### src/rtl/monster_pkg.sv
// Shared types and constants for the monster spawn controller.
// Latency: n/a (types, constants and one pure helper function).
// Backpressure: n/a.
package monster_pkg;

   typedef enum logic [2:0] {
      WAIT    = 3'd0,
      SPAWN   = 3'd1,
      LIVE    = 3'd2,
      RESOLVE = 3'd3
   } spawn_state_t;

   typedef logic [9:0] coord_t;

   localparam int SCREEN_W = 640;
   localparam int SCREEN_H = 480;

   localparam coord_t      MIN_GAP_D   = 10'd120;
   localparam coord_t      GAP_MASK_D  = 10'd127;
   localparam logic [3:0]  SPAWN_TMO_D = 4'd3;
   localparam coord_t      DOODLER_W_D = 10'd40;
   localparam coord_t      DOODLER_H_D = 10'd40;
   localparam coord_t      STOMP_TOL_D = 10'd8;
   localparam logic [15:0] LFSR_SEED_D = 16'hACE1;

   // Frames until the next spawn; 10-bit wrap is accepted for odd parameter choices.
   function automatic coord_t gap_reload(input coord_t min_gap, input coord_t mask,
                                         input logic [15:0] lfsr);
      return min_gap + (lfsr[9:0] & mask);
   endfunction

endpackage

### src/rtl/spawn_lfsr.sv
// 16-bit Fibonacci LFSR (taps 16,14,13,11) used to randomise spawn gaps.
// Latency: o_q updates one i_clk after i_en; seed loads on synchronous reset.
// Backpressure: none; i_en simply holds the sequence.
// Ports: i_clk, i_reset (sync, active-high), i_en (step), i_seed (reset value,
//        must be non-zero), o_q (current register value).
module spawn_lfsr (
   input  logic        i_clk,
   input  logic        i_reset,
   input  logic        i_en,
   input  logic [15:0] i_seed,
   output logic [15:0] o_q
);

   logic [15:0] r_q;
   logic        w_fb;

   assign w_fb = r_q[15] ^ r_q[13] ^ r_q[12] ^ r_q[10];
   assign o_q  = r_q;

   always_ff @(posedge i_clk) begin
      if (i_reset) begin
         r_q <= i_seed;
      end else if (i_en) begin
         r_q <= {r_q[14:0], w_fb};
      end
   end

endmodule

### src/rtl/monster_spawner.sv
// Schedules monster spawns and resolves doodler/monster collisions as frame pulses.
// Latency: all decisions taken on the Clk after a frame_clk rising edge; pulses last one frame.
// Backpressure: none; frames are never stalled, game_active only freezes the spawn gap.
// Ports: Clk, Reset (sync, active-high), frame_clk (frame strobe level), game_active,
//        appear / Monster_X,Y,S (monster status), Doodler_X,Y, doodler_falling,
//        gene / hit / beat_monster (frame pulses to monster), state_dbg (FSM state).
// Build option: define MONSTER_STOMP_EN to let a falling doodler landing on the
//        monster's top band kill it (beat_monster); otherwise every overlap is a hit.
module monster_spawner
   import monster_pkg::*;
#(
   parameter coord_t      MIN_GAP   = MIN_GAP_D,
   parameter coord_t      GAP_MASK  = GAP_MASK_D,
   parameter logic [3:0]  SPAWN_TMO = SPAWN_TMO_D,
   parameter coord_t      DOODLER_W = DOODLER_W_D,
   parameter coord_t      DOODLER_H = DOODLER_H_D,
   parameter coord_t      STOMP_TOL = STOMP_TOL_D,
   parameter logic [15:0] LFSR_SEED = LFSR_SEED_D
) (
   input  logic       Clk,
   input  logic       Reset,
   input  logic       frame_clk,
   input  logic       game_active,
   input  logic       appear,
   input  coord_t     Monster_X,
   input  coord_t     Monster_Y,
   input  coord_t     Monster_S,
   input  coord_t     Doodler_X,
   input  coord_t     Doodler_Y,
   input  logic       doodler_falling,
   output logic       gene,
   output logic       hit,
   output logic       beat_monster,
   output logic [2:0] state_dbg
);

   spawn_state_t r_state, w_state_nxt;
   coord_t       r_gap, w_gap_nxt;
   logic [3:0]   r_tmo, w_tmo_nxt;
   logic         r_seen, w_seen_nxt;     // monster has been visible since this spawn
   logic         r_gene, w_gene_nxt;
   logic         r_hit, w_hit_nxt;
   logic         r_beat, w_beat_nxt;
   logic         r_frame_q;

   logic         w_tick;
   logic [15:0]  w_lfsr;
   coord_t       w_reload;

   // Far edges as 11-bit sums so nothing near the 10-bit limit wraps.
   logic [10:0]  w_mx_far, w_my_far, w_dx_far, w_dy_far, w_band_low;
   logic         w_overlap, w_stomp_band, w_stomp;

   assign w_tick = frame_clk & ~r_frame_q;

   spawn_lfsr u_lfsr (
      .i_clk   (Clk),
      .i_reset (Reset),
      .i_en    (w_tick),
      .i_seed  (LFSR_SEED),
      .o_q     (w_lfsr)
   );

   assign w_reload = gap_reload(MIN_GAP, GAP_MASK, w_lfsr);

   assign w_mx_far   = {1'b0, Monster_X} + {Monster_S, 1'b0};
   assign w_my_far   = {1'b0, Monster_Y} + {Monster_S, 1'b0};
   assign w_dx_far   = {1'b0, Doodler_X} + {1'b0, DOODLER_W} - 11'd1;
   assign w_dy_far   = {1'b0, Doodler_Y} + {1'b0, DOODLER_H} - 11'd1;
   assign w_band_low = {1'b0, Monster_Y} + {1'b0, STOMP_TOL} - 11'd1;

   assign w_overlap = ({1'b0, Doodler_X} <= w_mx_far) && (w_dx_far >= {1'b0, Monster_X}) &&
                      ({1'b0, Doodler_Y} <= w_my_far) && (w_dy_far >= {1'b0, Monster_Y});

   // Doodler's feet land inside the top STOMP_TOL rows of the monster while falling.
   assign w_stomp_band = doodler_falling && (w_dy_far >= {1'b0, Monster_Y}) &&
                         (w_dy_far <= w_band_low);

`ifdef MONSTER_STOMP_EN
   assign w_stomp      = w_stomp_band;
   assign beat_monster = r_beat;
`else
   logic w_unused_stomp;
   assign w_stomp        = 1'b0;
   assign beat_monster   = 1'b0;
   assign w_unused_stomp = &{1'b0, w_stomp_band, r_beat};
`endif

   logic w_unused_lfsr;
   assign w_unused_lfsr = &{1'b0, w_lfsr[15:10]};

   assign gene      = r_gene;
   assign hit       = r_hit;
   assign state_dbg = r_state;

   always_ff @(posedge Clk) begin
      if (Reset) begin
         r_state   <= WAIT;
         r_gap     <= MIN_GAP;
         r_tmo     <= '0;
         r_seen    <= 1'b0;
         r_gene    <= 1'b0;
         r_hit     <= 1'b0;
         r_beat    <= 1'b0;
         r_frame_q <= 1'b0;
      end else begin
         r_state   <= w_state_nxt;
         r_gap     <= w_gap_nxt;
         r_tmo     <= w_tmo_nxt;
         r_seen    <= w_seen_nxt;
         r_gene    <= w_gene_nxt;
         r_hit     <= w_hit_nxt;
         r_beat    <= w_beat_nxt;
         r_frame_q <= frame_clk;
      end
   end

   always_comb begin
      w_state_nxt = r_state;
      w_gap_nxt   = r_gap;
      w_tmo_nxt   = r_tmo;
      w_seen_nxt  = r_seen;
      w_gene_nxt  = r_gene;
      w_hit_nxt   = r_hit;
      w_beat_nxt  = r_beat;
      if (w_tick) begin
         // Every pulse is cleared on the tick after it was raised.
         w_gene_nxt = 1'b0;
         w_hit_nxt  = 1'b0;
         w_beat_nxt = 1'b0;
         case (r_state)
            WAIT: begin
               if (game_active) begin
                  // Spawn on the tick that would take the gap to zero.
                  if (r_gap <= 10'd1) begin
                     w_gap_nxt   = '0;
                     w_gene_nxt  = 1'b1;
                     w_state_nxt = SPAWN;
                  end else begin
                     w_gap_nxt = r_gap - 10'd1;
                  end
               end
            end
            SPAWN: begin
               w_tmo_nxt   = SPAWN_TMO;
               w_seen_nxt  = 1'b0;
               w_state_nxt = LIVE;
            end
            LIVE: begin
               if (appear) begin
                  w_seen_nxt = 1'b1;
                  if (w_overlap) begin
                     w_state_nxt = RESOLVE;
                     if (w_stomp) w_beat_nxt = 1'b1;
                     else         w_hit_nxt  = 1'b1;
                  end
               end else if (r_seen) begin
                  // Monster left the screen.
                  w_gap_nxt   = w_reload;
                  w_state_nxt = WAIT;
               end else if (r_tmo <= 4'd1) begin
                  // Monster never showed up; abandon this spawn.
                  w_gap_nxt   = w_reload;
                  w_state_nxt = WAIT;
               end else begin
                  w_tmo_nxt = r_tmo - 4'd1;
               end
            end
            RESOLVE: begin
               w_gap_nxt   = w_reload;
               w_state_nxt = WAIT;
            end
            default: begin
               w_gap_nxt   = w_reload;
               w_state_nxt = WAIT;
            end
         endcase
      end
   end

endmodule

### config.mk
export PLATFORM = ihp-sg13g2
export DESIGN_NAME = monster_spawner
export DESIGN_NICKNAME = d
export VERILOG_FILES = /design/src/rtl/monster_pkg.sv /design/src/rtl/spawn_lfsr.sv /design/src/rtl/monster_spawner.sv
export SDC_FILE = /design/constraint.sdc
export NUM_CORES = 1
export LEC_CHECK = 0
export BUFFER_PORTS_ARGS = -buffer_cell sg13g2_buf_2
export CAP_MARGIN = 25
export CORE_MARGIN = 25
export CORE_UTILIZATION = 44
export CTS_CLUSTER_SIZE = 7
export DETAILED_ROUTE_END_ITERATION = 10
export PLACE_DENSITY = 0.6
export SLEW_MARGIN = 20
export SYNTH_ARGS = -nofsm -noshare
export SYNTH_HDL_FRONTEND = slang
export SYNTH_SLANG_ARGS = --single-unit
### constraint.sdc
create_clock -name Clk -period 2.5 [get_ports Clk]
set_input_delay 0.375 -clock Clk [delete_from_list [all_inputs] [get_ports Clk]]
set_output_delay 0.375 -clock Clk [all_outputs]
set_load 0.005 [all_outputs]
==> impl_summary.md, run 1 <==
Clock tree
After clock tree synthesis, the clock-pin slew on the worst setup and hold paths is ~0.04 ns. The depth of the CTS H-tree is 3. The root buffer cell chosen for the clock tree is sg13g2_buf_4. In this run, post-CTS hold repair placed 0 buffers. Post-CTS repair changed the size of 0 cells. CTS saw 36 sinks. Clock latency on the worst-skew pair, taken at its later pin, is 0.22 ns. TritonCTS built the clock tree. Buffers added to address setup during post-CTS repair amount to 0. The maximum root-to-sink buffer count is 2. The number of clock buffers inserted by TritonCTS is 9.

Finish
The library cell used most frequently in the layout, excluding fill and tap cells, is sg13g2_o21ai_1. The final instance area is 8100 µm². After the last flow step, the layout net total stands at approximately 770. After filler insertion, the fill cell instance count of the layout stands at approximately 1,100. The signed area change from the synthesized netlist to the final layout is 6.31%.

In the final layout, the share of cells above drive strength 1 is 0.113. The repair_antennas step left the layout with diodes totalling 0. In the layout the commonest cells are sg13g2_o21ai_1 (65), sg13g2_nand2_1 (62), sg13g2_buf_2 (60). The finished layout holds roughly 710 standard cells, fillers aside.

Critical path
At the worst endpoint, the required time is between 2 and 3 ns. The worst setup path is launched from an input port. The worst setup path is of the input port to register kind.

Data arrives at the worst endpoint at roughly 2.2 ns. STA classifies the critical path endpoint as a register. The maximum fanout count along the critical path is 8.

Timing
The hold slack is about 0.28 ns. The minimum setup slack in the final design is 0.397 ns. The max-slew violation count was 0. The normalized max-slew margin is 0.852. Of the available clock period, the critical path in the final layout requires 0.841. For the pin with the worst max-slew slack, the measured transition is 0.372 ns.

The shortest clock period the worst path allows after layout is approximately 2.1 ns. The final number of setup-violating endpoints is 0. On the final layout, the worst clock skew is ~0.0045 ns.

The max-fanout violation count is 0. The number of failing hold endpoints at the final stage is 0. Setup repair after global routing left no endpoint under its margin. The sum of negative setup slack is 0 ns. The maximum clock frequency is approximately 480 MHz.

Logic synthesis
The total of flip-flops plus latches after synthesis is 36. The mean instance size in the synthesized netlist is between 10 and 15 µm². The gate count after technology mapping is roughly 640. After synthesis the cells add up to around 7600 µm². The sequential area share after synthesis is 0.232. For this run, the number of Yosys warnings is 1. The netlist uses 40 different library cells.

Placement
The placer's final routability congestion estimate is just under 0.5. Once detailed placement completed, the half-perimeter wirelength came to between 10,000 and 15,000 µm. The placed instances occupy a cell area of about 7900 µm². The worst slack after detailed placement is ~0.14 ns. In this run the tool buffered the top-level ports with 58 buffer cells. Including well taps, the total number of placed cells is 701.

Global route
The number of global-route vias before repair was approximately 4,300. The total overflow left after global routing is 0. Entering global routing, the biggest net connects 9 pins.

The first-pass GRT wire length is 25,400 µm. The initial antenna violation count is 0. The total track usage is 0.0634.

Pwr
For this design the total switching power over the nets is 379 µW. Of the total power, the share spent switching nets is 0.259. The power share of the clock group is 0.188. The standby leakage power is about 570 nW. VDD sags by at most 1680 µV. Of the total power, combinational logic draws 0.269.

The part of the power in registers is 0.542. Cell internal power was estimated by the tool at 1.09 mW. The total power density per cell area is 181 nW/µm².

Floorplan
The effective utilization at floorplan is 0.452. The number of well taps is 0. The overall die height is 182 µm. slightly above 60 I/O pins were placed.

The number of cell rows is 34. The total area inside the core boundary comes to ~17,000 µm². The area of the die is between 30,000 and 40,000 µm². In this run the horizontal extent of the chip is 182 µm.

Drt
In the routed design, unresolved DRC markers number 0. The number of nets still failing antenna checks after routing is 0. The total wire length after detailed routing is roughly 15,000 µm. The count of routing violations after the opening detailed-route iteration is 260. Detailed routing inserted a total of between 4,000 and 5,000 vias.

The routed design uses roughly 7300 µm of Metal3 wire. For this block, wires on Metal2 add up to 7850 µm. The wire length on Metal4 is about 230 µm. The wire length per cell after detailed routing is 21.6 µm. Before antenna repair, the detailed router went through 5 iterations. The via density per instance is 5.91.

Hold path
The worst hold-check path type is register to register.

Run
The tool flagged a number of max-cap violations equal to 0.

Run status
The flow ran to the end, and the final reports show no timing, DRC or antenna violations.
[critical path, cell delays in order]
cell and delay (ns):
sg13g2_buf_2 0.09, sg13g2_buf_2 0.14, sg13g2_nand2_1 0.07, sg13g2_a221oi_1 0.20
sg13g2_nor4_2 0.11, sg13g2_o21ai_1 0.13, sg13g2_xnor2_1 0.12, sg13g2_a221oi_1 0.26
sg13g2_nand4_1 0.26, sg13g2_nand3_1 0.08, sg13g2_nand3_1 0.13, sg13g2_nor3_1 0.13
sg13g2_a21o_1 0.12
[final timing paths]
path / from / end / slack, ns / depth (start not counted)
worst max-delay path: Monster_S[2] / state_dbg[0] / 0.40 / 13
worst max register to register: state_dbg[0] / r_gap[6] / 0.81 / 8
worst min register to register: r_tmo[3] / r_tmo[3] / 0.28 / 2
worst min-delay path: r_tmo[3] / r_tmo[3] / 0.28 / 2
[metal layers]
layer,part of all wire,vias to the layer above,GRT usage
Metal5,0.00039,-,0
Metal2,0.51,1820,0.151
Metal4,0.015,2,0
Metal3,0.47,68,0.108
Metal1,-,2332,-
[flip-flops by register name (all words and copies together) (netlist names)]
name,count
r_gap,10
u_lfsr.o_q,16
r_tmo,4
r_frame_q,1
state_dbg,2
r_seen,1
hit,1
gene,1
[synthesized netlist by cell type (all sizes together)]
cell / number / area, µm²
a21o: 13 / 165
a21oi: 53 / 492
a221oi: 27 / 392
a22oi: 18 / 195
and2: 10 / 90.7
and3: 6 / 76.2
and4: 2 / 30.8
buf: 53 / 637
dfrbpq: 36 / 1760
inv: 47 / 256
mux2: 7 / 127
nand2: 64 / 472
nand2b: 22 / 200
nand3: 21 / 191
nand3b: 10 / 127
nand4: 8 / 87.1
nor2: 60 / 439
nor2b: 14 / 131
nor3: 30 / 279
nor4: 7 / 87.1
o21ai: 65 / 590
or2: 20 / 185
or3: 3 / 39.9
or4: 2 / 29.0
tiehi: 1 / 7.26
tielo: 1 / 7.26
xnor2: 26 / 377
xor2: 10 / 145
[cells by family (layout without fill, tap and decap cells)]
| family | after synthesis | in the layout | share of synthesized area |
|---|---|---|---|
| flip-flops | 36 | 36 | 0.232 |
| buffers and inverters | 100 | 142 | 0.117 |
| AND/OR/NAND/NOR | 279 | 279 | 0.323 |
| multiplexers | 7 | 7 | 0.0167 |
| AO/OA/AOI/OAI | 176 | 176 | 0.241 |
| other | 2 | 38 | 0.00191 |
| XOR/XNOR | 36 | 36 | 0.0686 |
[final cells by class]
| type | count | area [µm²] | area share |
|---|---|---|---|
| Clock inverter | 4 | 21.8 | 0.00269 |
| Multi-Input combinational cell | 498 | 4950 | 0.611 |
| Timing Repair Buffer | 82 | 704 | 0.0869 |
| Inverter | 47 | 256 | 0.0316 |
| Sequential cell | 36 | 1760 | 0.218 |
| Tie cell | 38 | 276 | 0.0341 |
| Clock buffer | 9 | 131 | 0.0161 |
[metrics by stage]
step           total power [mW]   util
2_1_floorplan              1.12      -
3_3_place_gp               1.19  0.472
3_5_place_dp               1.19  0.472
4_1_cts                    1.47  0.481
5_1_grt                    1.55  0.481
6_report                   1.47  0.481
[power groups by stage]
stage,Combinational [mW],Clock (mW),Sequential [mW]
finish,0.395,0.276,0.795
global route,0.445,0.312,0.796
CTS,0.393,0.287,0.795
detailed placement,0.391,0,0.804
global placement,0.384,0,0.804
floorplan,0.319,0,0.800
Note: power is estimated with default switching activity, not from simulation.
==> run 2: changes to the inputs <==
==> constraint.sdc (replaced) <==
create_clock -name Clk -period 2.14 [get_ports Clk]
set_input_delay 0.321 -clock Clk [delete_from_list [all_inputs] [get_ports Clk]]
set_output_delay 0.321 -clock Clk [all_outputs]
set_load 0.005 [all_outputs]
==> run 2 against run 1 <==
Net effect: register-to-register slack lost 0.28 ns; non-clock buffer count up 21; worst hold slack worse by 0.016 ns; largest cell class unchanged; highest routed layer is now Metal4.
==> impl_summary.md, run 2 (synthesis gave the netlist of run 1 again) <==
Finish
The number of filler cells placed in the layout is between 1,000 and 1,500. The number of flip-flops under the largest register name is 16. The net total in the final layout is 789. The library cell used most frequently in the layout, excluding fill and tap cells, is sg13g2_o21ai_1. In the layout the commonest cells are sg13g2_o21ai_1 (65), sg13g2_nand2_1 (62), sg13g2_buf_2 (61). The proportion of layout cells with a drive suffix above 1 is 0.112. The number of antenna diodes in the final layout is 0. The signed area change from the synthesized netlist to the final layout is 8.34%. At the end of the flow the core is filled with cells to 0.490.

Timing
The clock arrives with between 0.005 and 0.006 ns of skew. The maximum clock frequency is approximately 510 MHz. Setup violations remaining at the end of the flow were counted as 0.

The max-slew violation count is 0. Measured against its own limit, the worst slew margin works out to 0.877. The shortest clock period the worst path allows after layout is 1.95 ns. The hold slack is about 0.26 ns.

For the pin with the worst max-slew slack, the measured transition is 0.309 ns. Setup repair after global routing left no endpoint under its margin. The number of failing hold endpoints at the final stage is 0. Setup slack on the critical path of the routed design comes to between 0.15 and 0.2 ns. The final clock period utilization by the worst path is 0.910. The max-fanout violation count is 0.

Floorplan
For this configuration, the core starts out at a cell density of 0.452. The area of the die is 33,000 µm². The number of ports placed on the die boundary is 62. The number of cell rows is 34.

The core region is between 15,000 and 20,000 µm². The floorplan die width is 182 µm. The overall die height is roughly 180 µm. During tapcell insertion the tool placed 0 well taps.

Drt
Wires add up to ~16,000 µm. The count of nets left with antenna violations once routing finished came out at 0. The detailed-routing iteration count for the pre-antenna-repair pass is 4. The wire length per cell after detailed routing is approximately 21 µm.

The via density per instance is 5.93. The first routing iteration left ~180 violations. In the routed design, unresolved DRC markers number 0. The total number of vias is about 4,400.

Pwr
Across the VDD grid, the largest voltage drop is 3490 µV. Power spread over the standard cell area amounts to ~210 nW/µm². The analysis attributes to cell leakage a power of between 500 and 600 nW.

Critical path
For flop-to-flop paths, the worst setup slack is around 0.53 ns. The worst register-to-register path begins at state_dbg[0]. The number of cells on the worst reg-to-reg path is 9. The worst path arrival time is 2.07 ns.

The worst register-to-register path ends at r_tmo[0]. STA classifies the critical path endpoint as a register. STA puts the critical path data required time at approximately 2.3 ns. The startpoint type of the worst setup path is an input port. The type of the worst setup path is input port to register.

The maximum fanout count along the critical path is 7.

Hold path
The worst hold path endpoint is r_frame_q. The path class of the tightest hold or removal check is input port to register. The worst hold path begins at frame_clk.

The worst hold path passes through 2 cells.

Global route
For this run the aggregate overflow at the end of global routing stands at 0. The first-pass GRT wire length is 25,800 µm. The largest net degree at the start of global routing is 9. The initial antenna violation count is 0. The number of global-route vias before repair was 4,376.

Across every metal layer, demand over resource in global routing totals 0.0645.

Clock tree
The number of clock sinks is 36. The post-cts repair resize count is 0. The buffer type at the clock tree root is sg13g2_buf_4. The number of buffers inserted for hold repair after clock tree synthesis is 0. TritonCTS built the clock tree. The maximum root-to-sink buffer count is 2. After clock tree synthesis, the clock-pin slew on the worst setup and hold paths is about 0.040 ns. The number of clock buffers inserted by TritonCTS is 9.

The clock tree synthesis step divided the H-tree into 3 levels. The count of buffers added by post-CTS timing repair for setup is 0. The clock reaches the later pin of the worst-skew pair after 0.23 ns.

Placement
Before CTS, the worst setup slack after placement is -0.0502 ns. Buffers placed on the I/O ports in this run total 58. The placer's final routability congestion estimate is approximately 0.5. Detailed placement finished with a half-perimeter wire length of 13,200 µm.

Run
The tool flagged a number of max-cap violations equal to 0.

Run status
The run finished with clean final reports.
run 2: cell types whose count changed in the layout (fill, tap and decap cells not counted):
| cell | previous run | this run |
|---|---|---|
| sg13g2_buf_1 | 22 | 42 |
| sg13g2_buf_2 | 60 | 61 |
run 2: critical path, stage by stage:
cell             delay [ns]
sg13g2_buf_2           0.09
sg13g2_buf_1           0.11
sg13g2_nand2_1         0.06
sg13g2_inv_1           0.07
sg13g2_nor4_2          0.19
sg13g2_o21ai_1         0.13
sg13g2_xnor2_1         0.13
sg13g2_a221oi_1        0.25
sg13g2_nand4_1         0.19
sg13g2_buf_2           0.13
sg13g2_nand3_1         0.04
sg13g2_nand3_1         0.12
sg13g2_nor3_1          0.12
sg13g2_a21o_1          0.12
run 2: worst max-delay path by stage:
stage	slack, ns	to	from
floorplan	0.32	hit	Monster_X[4]
global placement	-0.03	state_dbg[0]	Monster_S[3]
detailed placement	-0.05	state_dbg[0]	Monster_S[3]
CTS	0.19	state_dbg[0]	Monster_S[3]
global route	0.06	hit	Monster_S[3]
finish	0.19	state_dbg[0]	Monster_S[3]
run 2: cell type report:
| cell class | count | area (µm²) | share of cell area |
|---|---|---|---|
| flip-flops and latches | 36 | 1760 | 0.214 |
| multi-input cells | 498 | 4950 | 0.599 |
| inverters | 47 | 256 | 0.0310 |
| repair buffers | 103 | 858 | 0.104 |
| tie cells | 38 | 276 | 0.0334 |
| clock inverters | 4 | 21.8 | 0.00264 |
| clock buffers | 9 | 131 | 0.0158 |
run 2: power by group:
part	switching [mW]	internal, mW
clock network	0.162	0.159
registers	0.0126	0.916
logic	0.274	0.206
total	0.448	1.28
run 2: per-stage QoR:
| stage | instance area, µm² | total power [mW] | std cells | setup TNS [ns] |
|---|---|---|---|---|
| final | 8250 | 1.73 | 735 | 0 |
| after global routing | 8250 | 1.83 | 735 | 0 |
| after CTS | 8250 | 1.74 | 735 | 0 |
| after detailed placement | 8100 | 1.41 | 722 | -0.0976 |
| after global placement | 8100 | 1.40 | 722 | -0.0541 |
| after floorplan | 7880 | 1.31 | 672 | 0 |
run 2: metal layers:
layer | up-vias | wire length (µm) | track usage | share of wire
Metal5 | - | 0 | 0 | 0
Metal4 | 0 | 213 | 0 | 0.014
Metal3 | 58 | 7370 | 0.111 | 0.47
Metal2 | 1920 | 8080 | 0.151 | 0.52
Metal1 | 2381 | - | - | -
